`src/rtl/fft_sched_pkg.sv`:
```
// Shared types and helpers for the fft_frame_sched scheduler and its tag FIFO.
package fft_sched_pkg;

  // Scheduler FSM states
  typedef enum logic [1:0] {
    IDLE   = 2'd0,
    STREAM = 2'd1,
    GAP    = 2'd2
  } state_t;

  // Default complex sample layout handed to the streaming FFT core
  localparam int SAMPLE_DW = 16;

  typedef struct packed {
    logic [SAMPLE_DW-1:0] re;
    logic [SAMPLE_DW-1:0] im;
  } sample_t;

  // Bits needed to hold a channel index (never narrower than one bit)
  function automatic int ch_w(input int n);
    return (n > 1) ? $clog2(n) : 1;
  endfunction

endpackage

```
`src/rtl/fft_sched_tag_fifo.sv`:
```
// Small synchronous FIFO holding the channel id of every frame accepted by
// the FFT core but not yet fully output. Push and pop in the same cycle are
// both honoured. The head is read combinationally so the id lines up with
// the core output sample it labels.
module fft_sched_tag_fifo
  import fft_sched_pkg::*;
#(
  parameter int WIDTH = 2,
  parameter int DEPTH = 4
) (
  input  logic             clk,
  input  logic             rst_n,
  input  logic             push,
  input  logic [WIDTH-1:0] push_data,
  input  logic             pop,
  output logic             full,
  output logic             empty,
  output logic [WIDTH-1:0] head
);

  localparam int AW = ch_w(DEPTH);
  localparam int CW = $clog2(DEPTH + 1);

  logic [WIDTH-1:0] mem_reg [DEPTH];
  logic [AW-1:0]    wr_ptr_reg;
  logic [AW-1:0]    rd_ptr_reg;
  logic [CW-1:0]    count_reg;
  logic             do_push;
  logic             do_pop;

  assign full    = (count_reg == CW'(DEPTH));
  assign empty   = (count_reg == '0);
  assign head    = mem_reg[rd_ptr_reg];
  assign do_pop  = pop && !empty;
  assign do_push = push && (!full || do_pop);

  // Storage write; contents need no reset since occupancy gates every read
  always_ff @(posedge clk) begin
    if (do_push) begin
      mem_reg[wr_ptr_reg] <= push_data;
    end
  end

  // Pointer and occupancy bookkeeping
  always_ff @(posedge clk) begin
    if (!rst_n) begin
      wr_ptr_reg <= '0;
      rd_ptr_reg <= '0;
      count_reg  <= '0;
    end else begin
      if (do_push) begin
        wr_ptr_reg <= (wr_ptr_reg == AW'(DEPTH - 1)) ? '0 : wr_ptr_reg + 1'b1;
      end
      if (do_pop) begin
        rd_ptr_reg <= (rd_ptr_reg == AW'(DEPTH - 1)) ? '0 : rd_ptr_reg + 1'b1;
      end
      case ({do_push, do_pop})
        2'b10:   count_reg <= count_reg + 1'b1;
        2'b01:   count_reg <= count_reg - 1'b1;
        default: count_reg <= count_reg;
      endcase
    end
  end

endmodule

```
`src/rtl/fft_frame_sched.sv`:
```
// Frame-level round-robin scheduler sharing one streaming FFT core between
// N_CH sources, and tagging each core output frame with its source channel.
// Optional per-channel statistics counters: define FFT_FRAME_SCHED_STATS_EN.
module fft_frame_sched
  import fft_sched_pkg::*;
#(
  parameter int N_CH         = 4,
  parameter int FFT_SIZE     = 256,
  parameter int DW           = 16,
  parameter int GAP_CYCLES   = 2,
  parameter int MAX_INFLIGHT = 4
) (
  input  logic                    clk,
  input  logic                    rst_n,
  input  logic [N_CH-1:0]         ch_req,
  output logic [N_CH-1:0]         ch_grant,
  input  logic [N_CH*DW-1:0]      ch_re,
  input  logic [N_CH*DW-1:0]      ch_im,
  input  logic [N_CH-1:0]         ch_valid,
  output logic [DW-1:0]           fft_din_re,
  output logic [DW-1:0]           fft_din_im,
  output logic                    fft_din_valid,
  input  logic                    fft_dout_valid,
  output logic [ch_w(N_CH)-1:0]   out_ch_id,
  output logic                    out_sof,
  output logic                    out_eof,
  output logic                    underrun,
  output logic                    orphan_err,
  output logic                    busy
`ifdef FFT_FRAME_SCHED_STATS_EN
  ,
  output logic [N_CH*16-1:0]      frames_cnt,
  output logic [N_CH*16-1:0]      underrun_cnt
`endif
);

  localparam int CH_W  = ch_w(N_CH);
  localparam int CNT_W = ch_w(FFT_SIZE);
  localparam int GAP_W = $clog2(GAP_CYCLES + 2);

  state_t            state_reg;
  logic [CH_W-1:0]   ptr_reg;
  logic [CH_W-1:0]   cur_ch_reg;
  logic [CNT_W-1:0]  cnt_reg;
  logic [GAP_W-1:0]  gap_cnt_reg;
  logic [N_CH-1:0]   grant_reg;
  logic [DW-1:0]     din_re_reg;
  logic [DW-1:0]     din_im_reg;
  logic              din_valid_reg;
  logic              underrun_reg;
  logic [CNT_W-1:0]  outcnt_reg;
  logic              orphan_reg;

  logic [DW-1:0]     lane_re [N_CH];
  logic [DW-1:0]     lane_im [N_CH];
  logic              arb_found;
  logic [CH_W-1:0]   arb_ch;
  logic              tag_push;
  logic              tag_pop;
  logic              tag_full;
  logic              tag_empty;
  logic [CH_W-1:0]   tag_head;

  // Unpack the per-channel sample buses into lanes
  genvar gi;
  generate
    for (gi = 0; gi < N_CH; gi++) begin : g_lane
      assign lane_re[gi] = ch_re[gi*DW +: DW];
      assign lane_im[gi] = ch_im[gi*DW +: DW];
    end
  endgenerate

  // Round-robin search from ptr_reg; descending loop so the nearest requester wins
  always_comb begin
    arb_found = 1'b0;
    arb_ch    = '0;
    for (int i = N_CH - 1; i >= 0; i--) begin
      if (ch_req[(int'(ptr_reg) + i) % N_CH]) begin
        arb_found = 1'b1;
        arb_ch    = CH_W'((int'(ptr_reg) + i) % N_CH);
      end
    end
  end

  assign tag_push = (state_reg == IDLE) && arb_found && !tag_full;

  // Scheduler FSM with registered grant and core-input sample
  always_ff @(posedge clk) begin
    if (!rst_n) begin
      state_reg     <= IDLE;
      ptr_reg       <= '0;
      cur_ch_reg    <= '0;
      cnt_reg       <= '0;
      gap_cnt_reg   <= '0;
      grant_reg     <= '0;
      din_re_reg    <= '0;
      din_im_reg    <= '0;
      din_valid_reg <= 1'b0;
      underrun_reg  <= 1'b0;
    end else begin
      din_valid_reg <= 1'b0;
      din_re_reg    <= '0;
      din_im_reg    <= '0;
      underrun_reg  <= 1'b0;
      case (state_reg)
        IDLE: begin
          if (tag_push) begin
            cur_ch_reg <= arb_ch;
            ptr_reg    <= CH_W'((int'(arb_ch) + 1) % N_CH);
            grant_reg  <= N_CH'(1) << arb_ch;
            cnt_reg    <= '0;
            state_reg  <= STREAM;
          end
        end
        STREAM: begin
          // A missing sample is replaced by zero so the frame stays contiguous
          din_valid_reg <= 1'b1;
          if (ch_valid[cur_ch_reg]) begin
            din_re_reg <= lane_re[cur_ch_reg];
            din_im_reg <= lane_im[cur_ch_reg];
          end else begin
            underrun_reg <= 1'b1;
          end
          if (cnt_reg == CNT_W'(FFT_SIZE - 1)) begin
            cnt_reg     <= '0;
            grant_reg   <= '0;
            gap_cnt_reg <= '0;
            state_reg   <= (GAP_CYCLES == 0) ? IDLE : GAP;
          end else begin
            cnt_reg <= cnt_reg + 1'b1;
          end
        end
        GAP: begin
          if (int'(gap_cnt_reg) >= GAP_CYCLES - 1) begin
            state_reg <= IDLE;
          end else begin
            gap_cnt_reg <= gap_cnt_reg + 1'b1;
          end
        end
        default: state_reg <= IDLE;
      endcase
    end
  end

  // Output-side frame position and sticky orphan detection
  always_ff @(posedge clk) begin
    if (!rst_n) begin
      outcnt_reg <= '0;
      orphan_reg <= 1'b0;
    end else if (fft_dout_valid) begin
      outcnt_reg <= (outcnt_reg == CNT_W'(FFT_SIZE - 1)) ? '0 : outcnt_reg + 1'b1;
      if (tag_empty) begin
        orphan_reg <= 1'b1;
      end
    end
  end

  assign tag_pop = out_eof;

  fft_sched_tag_fifo #(
    .WIDTH (CH_W),
    .DEPTH (MAX_INFLIGHT)
  ) u_tag_fifo (
    .clk       (clk),
    .rst_n     (rst_n),
    .push      (tag_push),
    .push_data (arb_ch),
    .pop       (tag_pop),
    .full      (tag_full),
    .empty     (tag_empty),
    .head      (tag_head)
  );

  assign ch_grant      = grant_reg;
  assign fft_din_re    = din_re_reg;
  assign fft_din_im    = din_im_reg;
  assign fft_din_valid = din_valid_reg;
  assign underrun      = underrun_reg;
  assign orphan_err    = orphan_reg;
  assign busy          = (state_reg != IDLE);
  assign out_ch_id     = tag_empty ? '0 : tag_head;
  assign out_sof       = fft_dout_valid && (outcnt_reg == '0);
  assign out_eof       = fft_dout_valid && (outcnt_reg == CNT_W'(FFT_SIZE - 1));

`ifdef FFT_FRAME_SCHED_STATS_EN
  // Per-channel granted-frame and substituted-sample counters, wrapping
  generate
    for (gi = 0; gi < N_CH; gi++) begin : g_stats
      logic [15:0] frames_reg;
      logic [15:0] underruns_reg;

      // Count grants issued to and samples substituted for this channel
      always_ff @(posedge clk) begin
        if (!rst_n) begin
          frames_reg    <= '0;
          underruns_reg <= '0;
        end else begin
          if (tag_push && (arb_ch == CH_W'(gi))) begin
            frames_reg <= frames_reg + 1'b1;
          end
          if ((state_reg == STREAM) && (cur_ch_reg == CH_W'(gi)) && !ch_valid[gi]) begin
            underruns_reg <= underruns_reg + 1'b1;
          end
        end
      end

      assign frames_cnt[gi*16 +: 16]   = frames_reg;
      assign underrun_cnt[gi*16 +: 16] = underruns_reg;
    end
  endgenerate
`endif

endmodule
```
`config.mk`:
```
export PLATFORM = asap7
export DESIGN_NAME = fft_frame_sched
export DESIGN_NICKNAME = d
export VERILOG_FILES = /design/src/rtl/fft_sched_pkg.sv /design/src/rtl/fft_sched_tag_fifo.sv /design/src/rtl/fft_frame_sched.sv
export SDC_FILE = /design/constraint.sdc
export NUM_CORES = 1
export LEC_CHECK = 0
export BUFFER_PORTS_ARGS = -buffer_cell BUFx2_ASAP7_75t_R
export CORE_UTILIZATION = 47
export CORNER = BC
export CTS_BUF_LIST = BUFx4_ASAP7_75t_R
export DETAILED_ROUTE_END_ITERATION = 8
export PLACE_DENSITY = 0.81
export RECOVER_POWER = 25
export SETUP_SLACK_MARGIN = 2.0
export SYNTH_ARGS = -nofsm -noshare
export SYNTH_HDL_FRONTEND = slang
export SYNTH_HIERARCHICAL = 1
export SYNTH_MINIMUM_KEEP_SIZE = 0
export SYNTH_SLANG_ARGS = --single-unit
```
`constraint.sdc`:
```
# times in ps, capacitances in fF
create_clock -name clk -period 217 [get_ports clk]
set_input_delay 10.85 -clock clk [delete_from_list [all_inputs] [get_ports clk]]
set_output_delay 10.85 -clock clk [all_outputs]
set_load 10 [all_outputs]
```
Word level (Yosys, flattened, before mapping)
Memory sizes are Yosys's and may differ from the RTL's. A register that Yosys moved wholly into a read port is not among the register bits.
Cells that the tools add are included.
- register bits: 70
- bits in writable memories: 8
- input bits: 139
- output and inout bits: 44
- word-level logic and storage cells: 130
- memories: 1
- memory list (name ; words ; width ; read ports ; clocked after Yosys merged registers in ; write ports ; RTL line ; text):
    u_tag_fifo.mem_reg ; 4 ; 2 ; 1 ; 1 ; 1 ; fft_sched_tag_fifo.sv:24 ; logic [WIDTH-1:0] mem_reg [DEPTH];
- add/sub/neg operators: 11
- order comparisons: 7
- equal/unequal tests: 13
- shift-type cells: 1
- mux-type cells: 51
- bitwise logic cells: 4
- reductions and logical operators: 27
- operators with widths (cell ; number):
    binary-select mux 16 bit (select 2 bit) ; 2
    2-to-1 mux 16 bit ; 4
    2-to-1 mux 2 bit ; 14
    2-to-1 mux 8 bit ; 3
    adder 8 x 1 -> 8 bit, second input constant ; 2
    == test 8 bit, second input constant ; 2
    2-to-1 mux 1 bit ; 16
    case mux 8 bit (2 select lines) ; 1
    < comparator 3 x 4 -> 1 bit, second input constant ; 3
    AND reduction 3 bit ; 4
    adder 2 x 1 -> 2 bit, second input constant ; 5
    binary-select mux 1 bit (select 2 bit) ; 5
    == test 2 bit, second input constant ; 4
    logical NOT 8 bit ; 1
    2-to-1 mux 4 bit ; 2
    case mux 4 bit (2 select lines) ; 1
    AND reduction 2 bit ; 4
    nonzero test 2 bit ; 4
    logical AND 1 bit ; 6
    < comparator 2 x 3 -> 1 bit, second input constant ; 2
    inequality test 2 bit, second input constant ; 3
    case mux 2 bit (3 select lines) ; 1
    case mux 3 bit (2 select lines) ; 1
    OR reduction 2 bit ; 3
    other kinds (16) ; 21

Longest topological paths before layout
Gate-level depths: netlist of the first run.
- depth in word-level cells: 15
- depth in mapped cells: 10

Modules after synthesis
Netlist of the first run, hierarchy kept.
- modules (own cells, without submodules) (module ; times used ; cells each ; area an instance (um^2) ; sequential area each (um^2)):
    fft_frame_sched ; 1 ; 489 ; 53.334 ; 18.371
    fft_sched_tag_fifo ; 1 ; 101 ; 12.860 ; 4.957

Least setup slack after synthesis of the first run
No wires, ideal clock.
- path type: register to register
- start point: reg outcnt_reg[2]
- end point: reg with a tool-made name
- setup time: 15.0 ps
- arrival time: 252.2 ps
- data required time: 202.0 ps
- path slack: -50.2 ps
- stages on the path, launching flop included: 8
- buffers on the path: 0
- period minus slack after synthesis: 267.2 ps
- cells stage by stage: DFFHQNx1 OR5x1 OR4x1 NOR2x1 INVx1 OR3x2 XOR2x1 AND2x4
- RTL lines (item ; RTL line ; text):
    start: declaration ; fft_frame_sched.sv:51 ; logic [CNT_W-1:0] outcnt_reg;
    start signal: assignment ; fft_frame_sched.sv:151 ; outcnt_reg <= (outcnt_reg == CNT_W'(FFT_SIZE - 1)) ? '0 : outcnt_reg + 1'b1;

Worst setup path in the final report of the first run
- start point: reg outcnt_reg[0]
- end point: reg u_tag_fifo.rd_ptr_reg[1]
- cells in the longest elaborated chain, start to end: 3
- ends and longest elaborated chain (item ; RTL line ; text):
    == test 8 bit ; fft_frame_sched.sv:183 ; assign out_eof = fft_dout_valid && (outcnt_reg == CNT_W'(FFT_SIZE - 1));
    logical AND 1 bit ; fft_frame_sched.sv:183 ;
    logical AND 1 bit ; fft_sched_tag_fifo.sv:34 ; assign do_pop = pop && !empty;
    end signal: assignment ; fft_sched_tag_fifo.sv:55 ; rd_ptr_reg <= (rd_ptr_reg == AW'(DEPTH - 1)) ? '0 : rd_ptr_reg + 1'b1;
    end: declaration ; fft_sched_tag_fifo.sv:26 ; logic [AW-1:0] rd_ptr_reg;
Every way passes these cells.
A chain may end at the register's enable or synchronous reset.

==> results by group, run 1 <==
STA
  – Fmax: 4677 MHz
  – Final hold viol count: 0
  – Worst rel slew slack: 0.7533
  – Final clock skew: 3.003 ps
  – RSZ-0062 raised after global routing: true
  – Setup violators final: 0
  – Final Critical Period: 213.8 ps
  – Setup TNS: 0 ps
  – Final setup margin: 3.178 ps
  – Final Slew Violations: 0
  – Least-Margin Pin Slew: 78.95 ps
  – Final period utilization: 0.9854

CTS
  – CTS tree: done
  – H-tree depth: 3
  – Clock sinks: 80
  – Clock transition at path regs: 18 ps
  – Clock Tree Root: BUFx4
  – TritonCTS Buffers: 9
  – Worst-Skew Late Latency: 47 ps
  – Longest Clk Path Bufs: 2

Min path
  – Min-delay src: fft_dout_valid
  – Hold EP: outcnt_reg[1]
  – Worst hold stages: 5
  – Hold/Removal Path Class: input pin to register

Logic synthesis
  – Syn_nets: 729
  – FF+latch count, synth: 80
  – Ys async rst share: 0
  – Synthesized area: 66.19 sq um
  – Syn Area/Cell: 0.1122 sq um
  – Synth cell types: 34
  – Syn Inst Count: 590
  – Yosys warns: 33
  – Synth Flop Type: DFFHQNx1
  – Seq/Total Area, Yosys: 0.3524

Final layout
  – Number of antenna diodes: 0
  – Nets@finish: 950
  – Share of layout cells above drive strength 1: 0.5233
  – Layout area overhead: 29.74%
  – Finished Cell Area: 85.88 sq um

Floorplanning
  – Die H: 13.87 um
  – Core box area: 137.3 sq um
  – Row cnt: 43
  – Initial Util: 0.4821
  – Width of the die: 13.87 um
  – Top Ports: 183
  – Die area: 192.3 sq um

Drt
  – Routed Antenna Nets: 0
  – DRC: 0
  – Via density per instance: 6.394
  – Via count: 5767
  – Drt total wl: 1.600 mm
  – Wire per inst: 1.774 um
  – Initial drt markers: 137
  – Initial DRT Pass Iterations: 2

Global route
  – Vias in the first global route: 5534
  – Total track usage: 0.09984
  – First-pass GRT wire length: 2.497 mm
  – Overflow after GRT: 0
  – Largest net degree at the start of global routing: 61

Setup path
  – WP data arrival: 259 ps
  – Crit start category: register
  – Depth of the most critical reg-to-reg path: 7
  – Critical path type: register to register
  – Worst setup EP type: register
  – RR Startpoint: outcnt_reg[0]
  – Flop2flop setup slack: 3 ps
  – Worst R2R End: u_tag_fifo/rd_ptr_reg[1]
  – CP Data Required Time: 262 ps
  – Critical Path Fanout Max: 7

Pwr
  – Cell Pwr Density: 31250 nW/um^2
  – Total power after layout: 2.684 mW
  – Leak: 54.44 nW
  – VDD IR-drop max: 9710 uV

Placement
  – Setup WS pre-CTS: -1.544 ps
  – Area after DPL: 81.28 sq um
  – Final Wtd Congestion: 0.5891
  – DP Wirelength: 1.236 mm
  – IO buf count: 182

Job
  – MaxCap Viol Count: 0

Status
  – Status: finished clean
worst max path at each step:
stage | start | endpoint | slack [ps] | cells past startpoint
finish | outcnt_reg[0] | u_tag_fifo/rd_ptr_reg[1] | 3 | 7
global route | outcnt_reg[0] | u_tag_fifo/rd_ptr_reg[1] | -2 | 7
CTS | outcnt_reg[3] | u_tag_fifo/mem_reg[2][1] | 3 | 7
detailed placement | outcnt_reg[3] | u_tag_fifo/mem_reg[2][1] | -2 | 7
global placement | outcnt_reg[3] | u_tag_fifo/mem_reg[2][0] | 3 | 7
floorplan | outcnt_reg[0] | u_tag_fifo/mem_reg[2][0] | -27 | 7
routing by layer:
layer / global-route usage / up-vias / wire (um)
M1: - / 2364 / -
M3: 0.2001 / 343 / 760
M7: 0 / - / 0
M6: 0 / 2 / 0
M4: 0.02462 / 166 / 125
M2: 0.1961 / 2890 / 536
M5: 0.07085 / 2 / 177
Yosys cell counts (3+ instances only):
cell / n / area [sq um]
OR3x1: 13 / 1.137
OA21x2: 17 / 1.735
BUFx2: 24 / 1.750
BUFx3: 6 / 0.5249
OAI21x1: 8 / 0.9331
AND4x1: 4 / 0.4082
NOR2x1: 10 / 0.8748
AO32x1: 3 / 0.3499
AND3x1: 15 / 1.312
DFFHQNx1: 80 / 23.33
OR2x2: 4 / 0.3499
OA211x2: 78 / 9.098
AO21x1: 54 / 4.724
AOI21x1: 4 / 0.4666
NAND2x1: 50 / 4.374
AND2x2: 53 / 4.636
OR4x1: 5 / 0.5103
OR3x2: 3 / 0.3062
INVx1: 136 / 5.949
timing repair:
action / in CTS / in global routing
hold buffers: 37 / 1
pin swaps: 1 / 3
endpoints found under the hold margin: 49 / 1
setup endpoints to repair: 5 / 8
resized for setup: 2 / 0
setup buffers: 1 / 2
per-stage QoR:
stage | hold WS [ps] | instances | utilization
global placement | 40.45 | 845 | 0.5920
CTS | 0.01264 | 899 | 0.6234
floorplan | 10.31 | 590 | -
global route | 1.337 | 902 | 0.6255
finish | 3.443 | 902 | 0.6255
detailed placement | 40.76 | 845 | 0.5920
cells by family (layout without fill, tap and decap cells):
kind of cell / Yosys count / after routing / synth area share
XOR/XNOR: 5 / 5 / 0.01233
AO/OA/AOI/OAI: 170 / 170 / 0.2773
buffers and inverters: 170 / 396 / 0.1304
flip-flops: 80 / 80 / 0.3524
AND/OR/NAND/NOR: 165 / 165 / 0.2275
layout make-up:
type,instances,area [sq um]
fillers,719,51.42
multi-input cells,340,34.29
flip-flops and latches,80,23.36
repair buffers,242,18.15
inverters,138,6.080
well taps,86,2.508
clock buffers,12,1.225
clock inverters,4,0.2624
cell usage in the layout, fill, tap and decap left out, types with 2 or more instances in the layout:
cell,netlist,routed
AND2x2,53,53
AND2x4,2,2
AND3x1,15,15
AND4x1,4,4
AND5x1,2,2
AO21x1,54,54
AO22x1,2,2
AO32x1,3,3
AOI211x1,2,2
AOI21x1,4,4
BUFx2,24,221
BUFx3,6,17
BUFx4,0,12
BUFx6f,2,3
DFFHQNx1,80,78
DFFHQNx2,0,2
INVx1,136,136
INVx2,2,4
NAND2x1,50,50
NOR2x1,10,9
OA211x2,78,78
OA21x2,17,17
OAI21x1,8,8
OR2x2,4,4
OR3x1,13,13
OR3x2,3,3
OR4x1,5,5
XNOR2x2,2,2
XOR2x2,2,2
power by group:
group | switching, mW | leakage (nW) | internal (mW)
Sequential | 0.0826 | 13.1 | 0.757
Clock | 0.190 | 1.08 | 0.139
Combinational | 0.806 | 40.3 | 0.709
worst max-delay path, stage by stage (launching register included):
cell	delay (ps)
DFFHQNx1	39
OR5x1	37
OR4x1	33
NOR2x2	19
INVx1	17
OR3x2	31
XOR2x1	19
AND2x4	14
Note: power is estimated with default switching activity, not from simulation.
==> inputs of run 2 (changes only) <==
--- a/config.mk
+++ b/config.mk
@@ -10,7 +10,8 @@
 export CORNER = BC
 export CTS_BUF_LIST = BUFx4_ASAP7_75t_R
 export DETAILED_ROUTE_END_ITERATION = 8
-export PLACE_DENSITY = 0.81
+export GPL_TIMING_DRIVEN = 0
+export PLACE_DENSITY = 0.78
 export RECOVER_POWER = 25
 export SETUP_SLACK_MARGIN = 2.0
 export SYNTH_ARGS = -nofsm -noshare
==> constraint.sdc (replaced) <==
# times in ps, capacitances in fF
create_clock -name clk -period 260 [get_ports clk]
set_input_delay 13 -clock clk [delete_from_list [all_inputs] [get_ports clk]]
set_output_delay 13 -clock clk [all_outputs]
set_load 10 [all_outputs]
==> results by group, run 2 (synthesis gave the netlist of run 1 again) <==
Placement
  – DP Wirelength: 1.309 mm
  – Setup WS pre-CTS: 10.86 ps
  – Final Wtd Congestion: 0.5889
  – IO buf count: 182
  – Placed insts: 858
  – Area after DPL: 82.03 sq um

Setup path
  – CP Data Required Time: 300 ps
  – Worst R2R End: u_tag_fifo/count_reg[2]
  – Critical Path Fanout Max: 10
  – Worst setup EP type: register
  – WP data arrival: 288 ps
  – Depth of the most critical reg-to-reg path: 9
  – Critical path type: register to register
  – Last element of the critical path: u_tag_fifo/count_reg[2]
  – CP Launch Point: u_tag_fifo/count_reg[1]
  – Crit start category: register
  – Flop2flop setup slack: 12 ps
  – RR Startpoint: u_tag_fifo/count_reg[1]

STA
  – Final hold viol count: 0
  – Final period utilization: 0.9523
  – Fmax: 4039 MHz
  – Worst rel slew slack: 0.7577
  – Final clock skew: 3.111 ps
  – Final setup margin: 12.41 ps
  – Final Critical Period: 247.6 ps
  – Final Slew Violations: 0
  – Setup violators final: 0
  – Setup TNS: 0 ps
  – RSZ-0062 raised after global routing: false
  – Least-Margin Pin Slew: 77.55 ps

Global route
  – Total track usage: 0.1030
  – First-pass GRT wire length: 2.567 mm
  – Largest net degree at the start of global routing: 14
  – Overflow after GRT: 0
  – Vias in the first global route: 5728

CTS
  – Clock Tree Root: BUFx4
  – H-tree depth: 3
  – TritonCTS Buffers: 9
  – CTS tree: done
  – Longest Clk Path Bufs: 2
  – Clock sinks: 80
  – Worst-Skew Late Latency: 48 ps
  – Clock transition at path regs: 19 ps

Final layout
  – Layout area overhead: 30.13%
  – Number of antenna diodes: 0
  – Filler Cells Inserted: 732
  – Most common cell after layout, fill and taps aside: BUFx2
  – Finished Cell Area: 86.14 sq um
  – Share of layout cells above drive strength 1: 0.5254
  – Final Instance Count excl. Fillers: 912
  – Nets@finish: 960
  – Most frequent cells in the layout: BUFx2 (244), INVx1 (136), DFFHQNx1 (80)

Floorplanning
  – Width of the die: 13.87 um
  – Core box area: 137.3 sq um
  – Row cnt: 43
  – Die H: 13.87 um
  – Die area: 192.3 sq um
  – Top Ports: 183
  – Initial Util: 0.4821

Drt
  – Initial DRT Pass Iterations: 4
  – DRC: 0
  – Routed M3 length: 770 um
  – Drt total wl: 1.673 mm
  – M4 routed WL: 153 um
  – Via density per instance: 6.509
  – Wl on M2: 587 um
  – Routed Antenna Nets: 0
  – Wire per inst: 1.834 um
  – Via count: 5936
  – Initial drt markers: 80

Pwr
  – Cell Pwr Density: 26070 nW/um^2
  – Leak: 54.12 nW
  – VDD IR-drop max: 7421 uV

Status
  – Status: finished clean

Job
  – MaxCap Viol Count: 0

Min path
  – Hold/Removal Path Class: input pin to register
==> run 2: layout make-up <==
class / instances / area, sq um / area share
buffer: 32 / 2.566 / 0.02979
clock buffer: 10 / 1.021 / 0.01185
clock inverter: 6 / 0.4374 / 0.005078
inverter: 138 / 6.065 / 0.07041
multi-input combinational: 340 / 34.18 / 0.3968
sequential: 80 / 23.33 / 0.2708
tap: 86 / 2.508 / 0.02911
timing repair buffer: 220 / 16.04 / 0.1862
==> run 2: worst min path at each step <==
stage | start | to | slack, ps | cells past startpoint
after floorplan | rst_n | register | 12 | 1
after global placement | rst_n | u_tag_fifo/wr_ptr_reg[0] | 38 | 2
after detailed placement | rst_n | u_tag_fifo/wr_ptr_reg[0] | 38 | 2
after CTS | ch_valid[1] | underrun | 1 | 4
after global routing | ch_valid[1] | underrun | 1 | 4
final | ch_valid[1] | underrun | 3 | 4
==> run 2: timing repair <==
| item | CTS | global route |
|---|---|---|
| endpoints found under the setup margin | 0 | 0 |
| gates resized for setup | 0 | 0 |
| endpoints found under the hold margin | 46 | 0 |
| hold buffers | 38 | 0 |
| setup buffers | 0 | 0 |
==> run 2: metrics by stage <==
| step | total power, mW | hold slack [ps] | util |
|---|---|---|---|
| 2_1_floorplan | 1.780 | 12.46 | - |
| 3_3_place_gp | 1.963 | 37.71 | 0.5974 |
| 3_5_place_dp | 1.981 | 38.01 | 0.5974 |
| 4_1_cts | 2.252 | 1.162 | 0.6282 |
| 5_1_grt | 2.315 | 1.255 | 0.6274 |
| 6_report | 2.245 | 2.704 | 0.6274 |
==> run 2: critical path, cell delays in order (launching register included) <==
cell and delay, ps:
DFFHQNx1 52, AND2x2 27, AND2x2 17, OR3x2 30, INVx2 16, BUFx3 23, INVx2 8, OR3x1 31
NAND2x1 11, AND4x1 23
==> run 2: routing by layer <==
metal / vias up / GRT usage
M7: - / 0
M6: 2 / 0
M5: 2 / 0.06271
M4: 144 / 0.02544
M3: 395 / 0.2042
M2: 3009 / 0.2137
M1: 2384 / -
==> run 2: where the power goes <==
part	internal (mW)	leakage [nW]	switching, mW	total, mW
Sequential	0.630	13.0	0.0588	0.689
Clock	0.103	1.05	0.170	0.273
Combinational	0.594	40.1	0.691	1.28
Total	1.33	54.1	0.919	2.25
==> inputs of run 3 (changes only) <==
--- a/config.mk
+++ b/config.mk
@@ -6,14 +6,15 @@
 export NUM_CORES = 1
 export LEC_CHECK = 0
 export BUFFER_PORTS_ARGS = -buffer_cell BUFx2_ASAP7_75t_R
-export CORE_UTILIZATION = 47
+export CORE_UTILIZATION = 40
 export CORNER = BC
 export CTS_BUF_LIST = BUFx4_ASAP7_75t_R
 export DETAILED_ROUTE_END_ITERATION = 8
 export GPL_TIMING_DRIVEN = 0
-export PLACE_DENSITY = 0.78
+export PLACE_DENSITY = 0.69
 export RECOVER_POWER = 25
 export SETUP_SLACK_MARGIN = 2.0
+export SKIP_LAST_GASP = 1
 export SYNTH_ARGS = -nofsm -noshare
 export SYNTH_HDL_FRONTEND = slang
 export SYNTH_HIERARCHICAL = 1
==> results by group, run 3 (synthesis gave the netlist of run 1 again) <==
Status
  – Status: finished clean

Floorplanning
  – Initial Util: 0.4076
  – Die area: 220.9 sq um
  – Width of the die: 14.86 um
  – Die H: 14.86 um
  – Top Ports: 183
  – Core box area: 162.4 sq um
  – Row cnt: 47

Final layout
  – Filler Cells Inserted: 868
  – Sequential Area: 23.33 sq um
  – Layout area overhead: 30.46%
  – Number of antenna diodes: 0
  – Multi-input logic area: 34.18 sq um
  – Finished Cell Area: 86.36 sq um
  – Most common cell after layout, fill and taps aside: BUFx2
  – Most frequent cells in the layout: BUFx2 (244), INVx1 (136), DFFHQNx1 (80)
  – Share of layout cells above drive strength 1: 0.5254
  – Nets@finish: 960

Global route
  – Total track usage: 0.09186
  – Vias in the first global route: 5636
  – Largest net degree at the start of global routing: 13
  – Overflow after GRT: 0
  – First-pass GRT wire length: 2.644 mm

Job
  – MaxCap Viol Count: 0

CTS
  – CTS tree: done
  – TritonCTS Buffers: 9
  – Longest Clk Path Bufs: 2
  – H-tree depth: 3
  – Worst-Skew Late Latency: 48 ps
  – Clock transition at path regs: 20 ps
  – Clock Tree Root: BUFx4
  – Clock sinks: 80

Setup path
  – Crit start category: register
  – Critical path type: register to primary output
  – CP Data Required Time: 247 ps
  – Slowest cell on the critical path: DFFHQNx1
  – Flop2flop setup slack: 14 ps
  – Depth of the most critical reg-to-reg path: 7
  – Critical Path Fanout Max: 7
  – Worst setup EP type: primary output
  – RR Startpoint: outcnt_reg[2]
  – Last element of the critical path: out_eof
  – CP Launch Point: outcnt_reg[2]
  – Slowest cell delay on critical path: 49 ps
  – CP cell instances: OR5x1, OR4x1, NOR2x2, BUFx2
  – WP data arrival: 235 ps

STA
  – Final hold viol count: 0
  – Least-Margin Pin Slew: 80.00 ps
  – RSZ-0062 raised after global routing: false
  – Final setup margin: 12.17 ps
  – Final period utilization: 0.9532
  – Setup violators final: 0
  – Fmax: 4035 MHz
  – Final Slew Violations: 0
  – Final Critical Period: 247.8 ps
  – Setup TNS: 0 ps
  – Worst rel slew slack: 0.7500
  – Final clock skew: 3.902 ps
  – Min Hold Slack: 3.521 ps

Drt
  – Via density per instance: 6.276
  – Initial DRT Pass Iterations: 4
  – Wire per inst: 1.827 um
  – Initial drt markers: 178
  – DRC: 0
  – Drt total wl: 1.681 mm
  – Via count: 5774
  – Routed Antenna Nets: 0

Placement
  – DP Wirelength: 1.345 mm
  – IO buf count: 182
  – Setup WS pre-CTS: 12.09 ps
  – Final Wtd Congestion: 0.5664
  – Area after DPL: 82.26 sq um

Pwr
  – Comb pwr share: 0.573
  – Internal Power: 1.332 mW
  – Cell Pwr Density: 25980 nW/um^2
  – Clk pwr share: 0.119
  – NetSw: 910.9 uW
  – Leak: 54.10 nW
  – Sequential share of power: 0.307
  – Switching Share: 0.4061
  – VDD IR-drop max: 4978 uV

Min path
  – Hold/Removal Path Class: input pin to register
[run 3: per-stage QoR]
| stage | total power, mW | std cells | utilization |
|---|---|---|---|
| after global placement | 1.971 | 866 | 0.5065 |
| after floorplan | 1.780 | 590 | - |
| final | 2.243 | 920 | 0.5317 |
| after CTS | 2.256 | 920 | 0.5325 |
| after global routing | 2.319 | 920 | 0.5317 |
| after detailed placement | 1.987 | 866 | 0.5065 |
[run 3: worst min-delay path by stage]
stage                         from                        to  slack (ps)  cells past startpoint
finish                 ch_valid[1]                  underrun           4                      4
floorplan                    rst_n                  register          12                      1
CTS                    ch_valid[1]                  underrun           2                      4
global route           ch_valid[1]                  underrun         0.9                      4
global placement    fft_dout_valid             outcnt_reg[0]          39                      3
detailed placement           rst_n  u_tag_fifo/wr_ptr_reg[0]          39                      2
[run 3: critical path: cells and delay by family, from the launching register on]
kind | cells | cell delay, ps
AND/OR/NAND/NOR | 3 | 105
flip-flops | 1 | 49
buffers and inverters | 1 | 30
[run 3: layout make-up]
cell class / instances / area share
clock inverter: 5 / 0.003714
inverter: 138 / 0.07023
sequential: 80 / 0.2701
timing repair buffer: 220 / 0.1857
multi-input combinational: 340 / 0.3957
buffer: 32 / 0.02971
tap: 94 / 0.03174
clock buffer: 11 / 0.01300
[run 3: routing by layer]
metal,GRT usage,routed length [um]
M2,0.1898,594
M3,0.1786,775
M4,0.01886,135
M5,0.06329,176
M6,0,0
M7,0,0
[run 3: repair_timing]
action / in CTS / in global routing
resized for setup: 0 / 0
hold buffers: 38 / 0
hold endpoints to repair: 46 / 0
setup buffers: 0 / 0
[run 3: power groups by stage]
stage / registers, mW / logic (mW) / clock network, mW
final: 0.690 / 1.29 / 0.268
after global routing: 0.694 / 1.34 / 0.286
after CTS: 0.690 / 1.29 / 0.272
after detailed placement: 0.709 / 1.28 / 0
after global placement: 0.707 / 1.26 / 0
after floorplan: 0.702 / 1.08 / 0
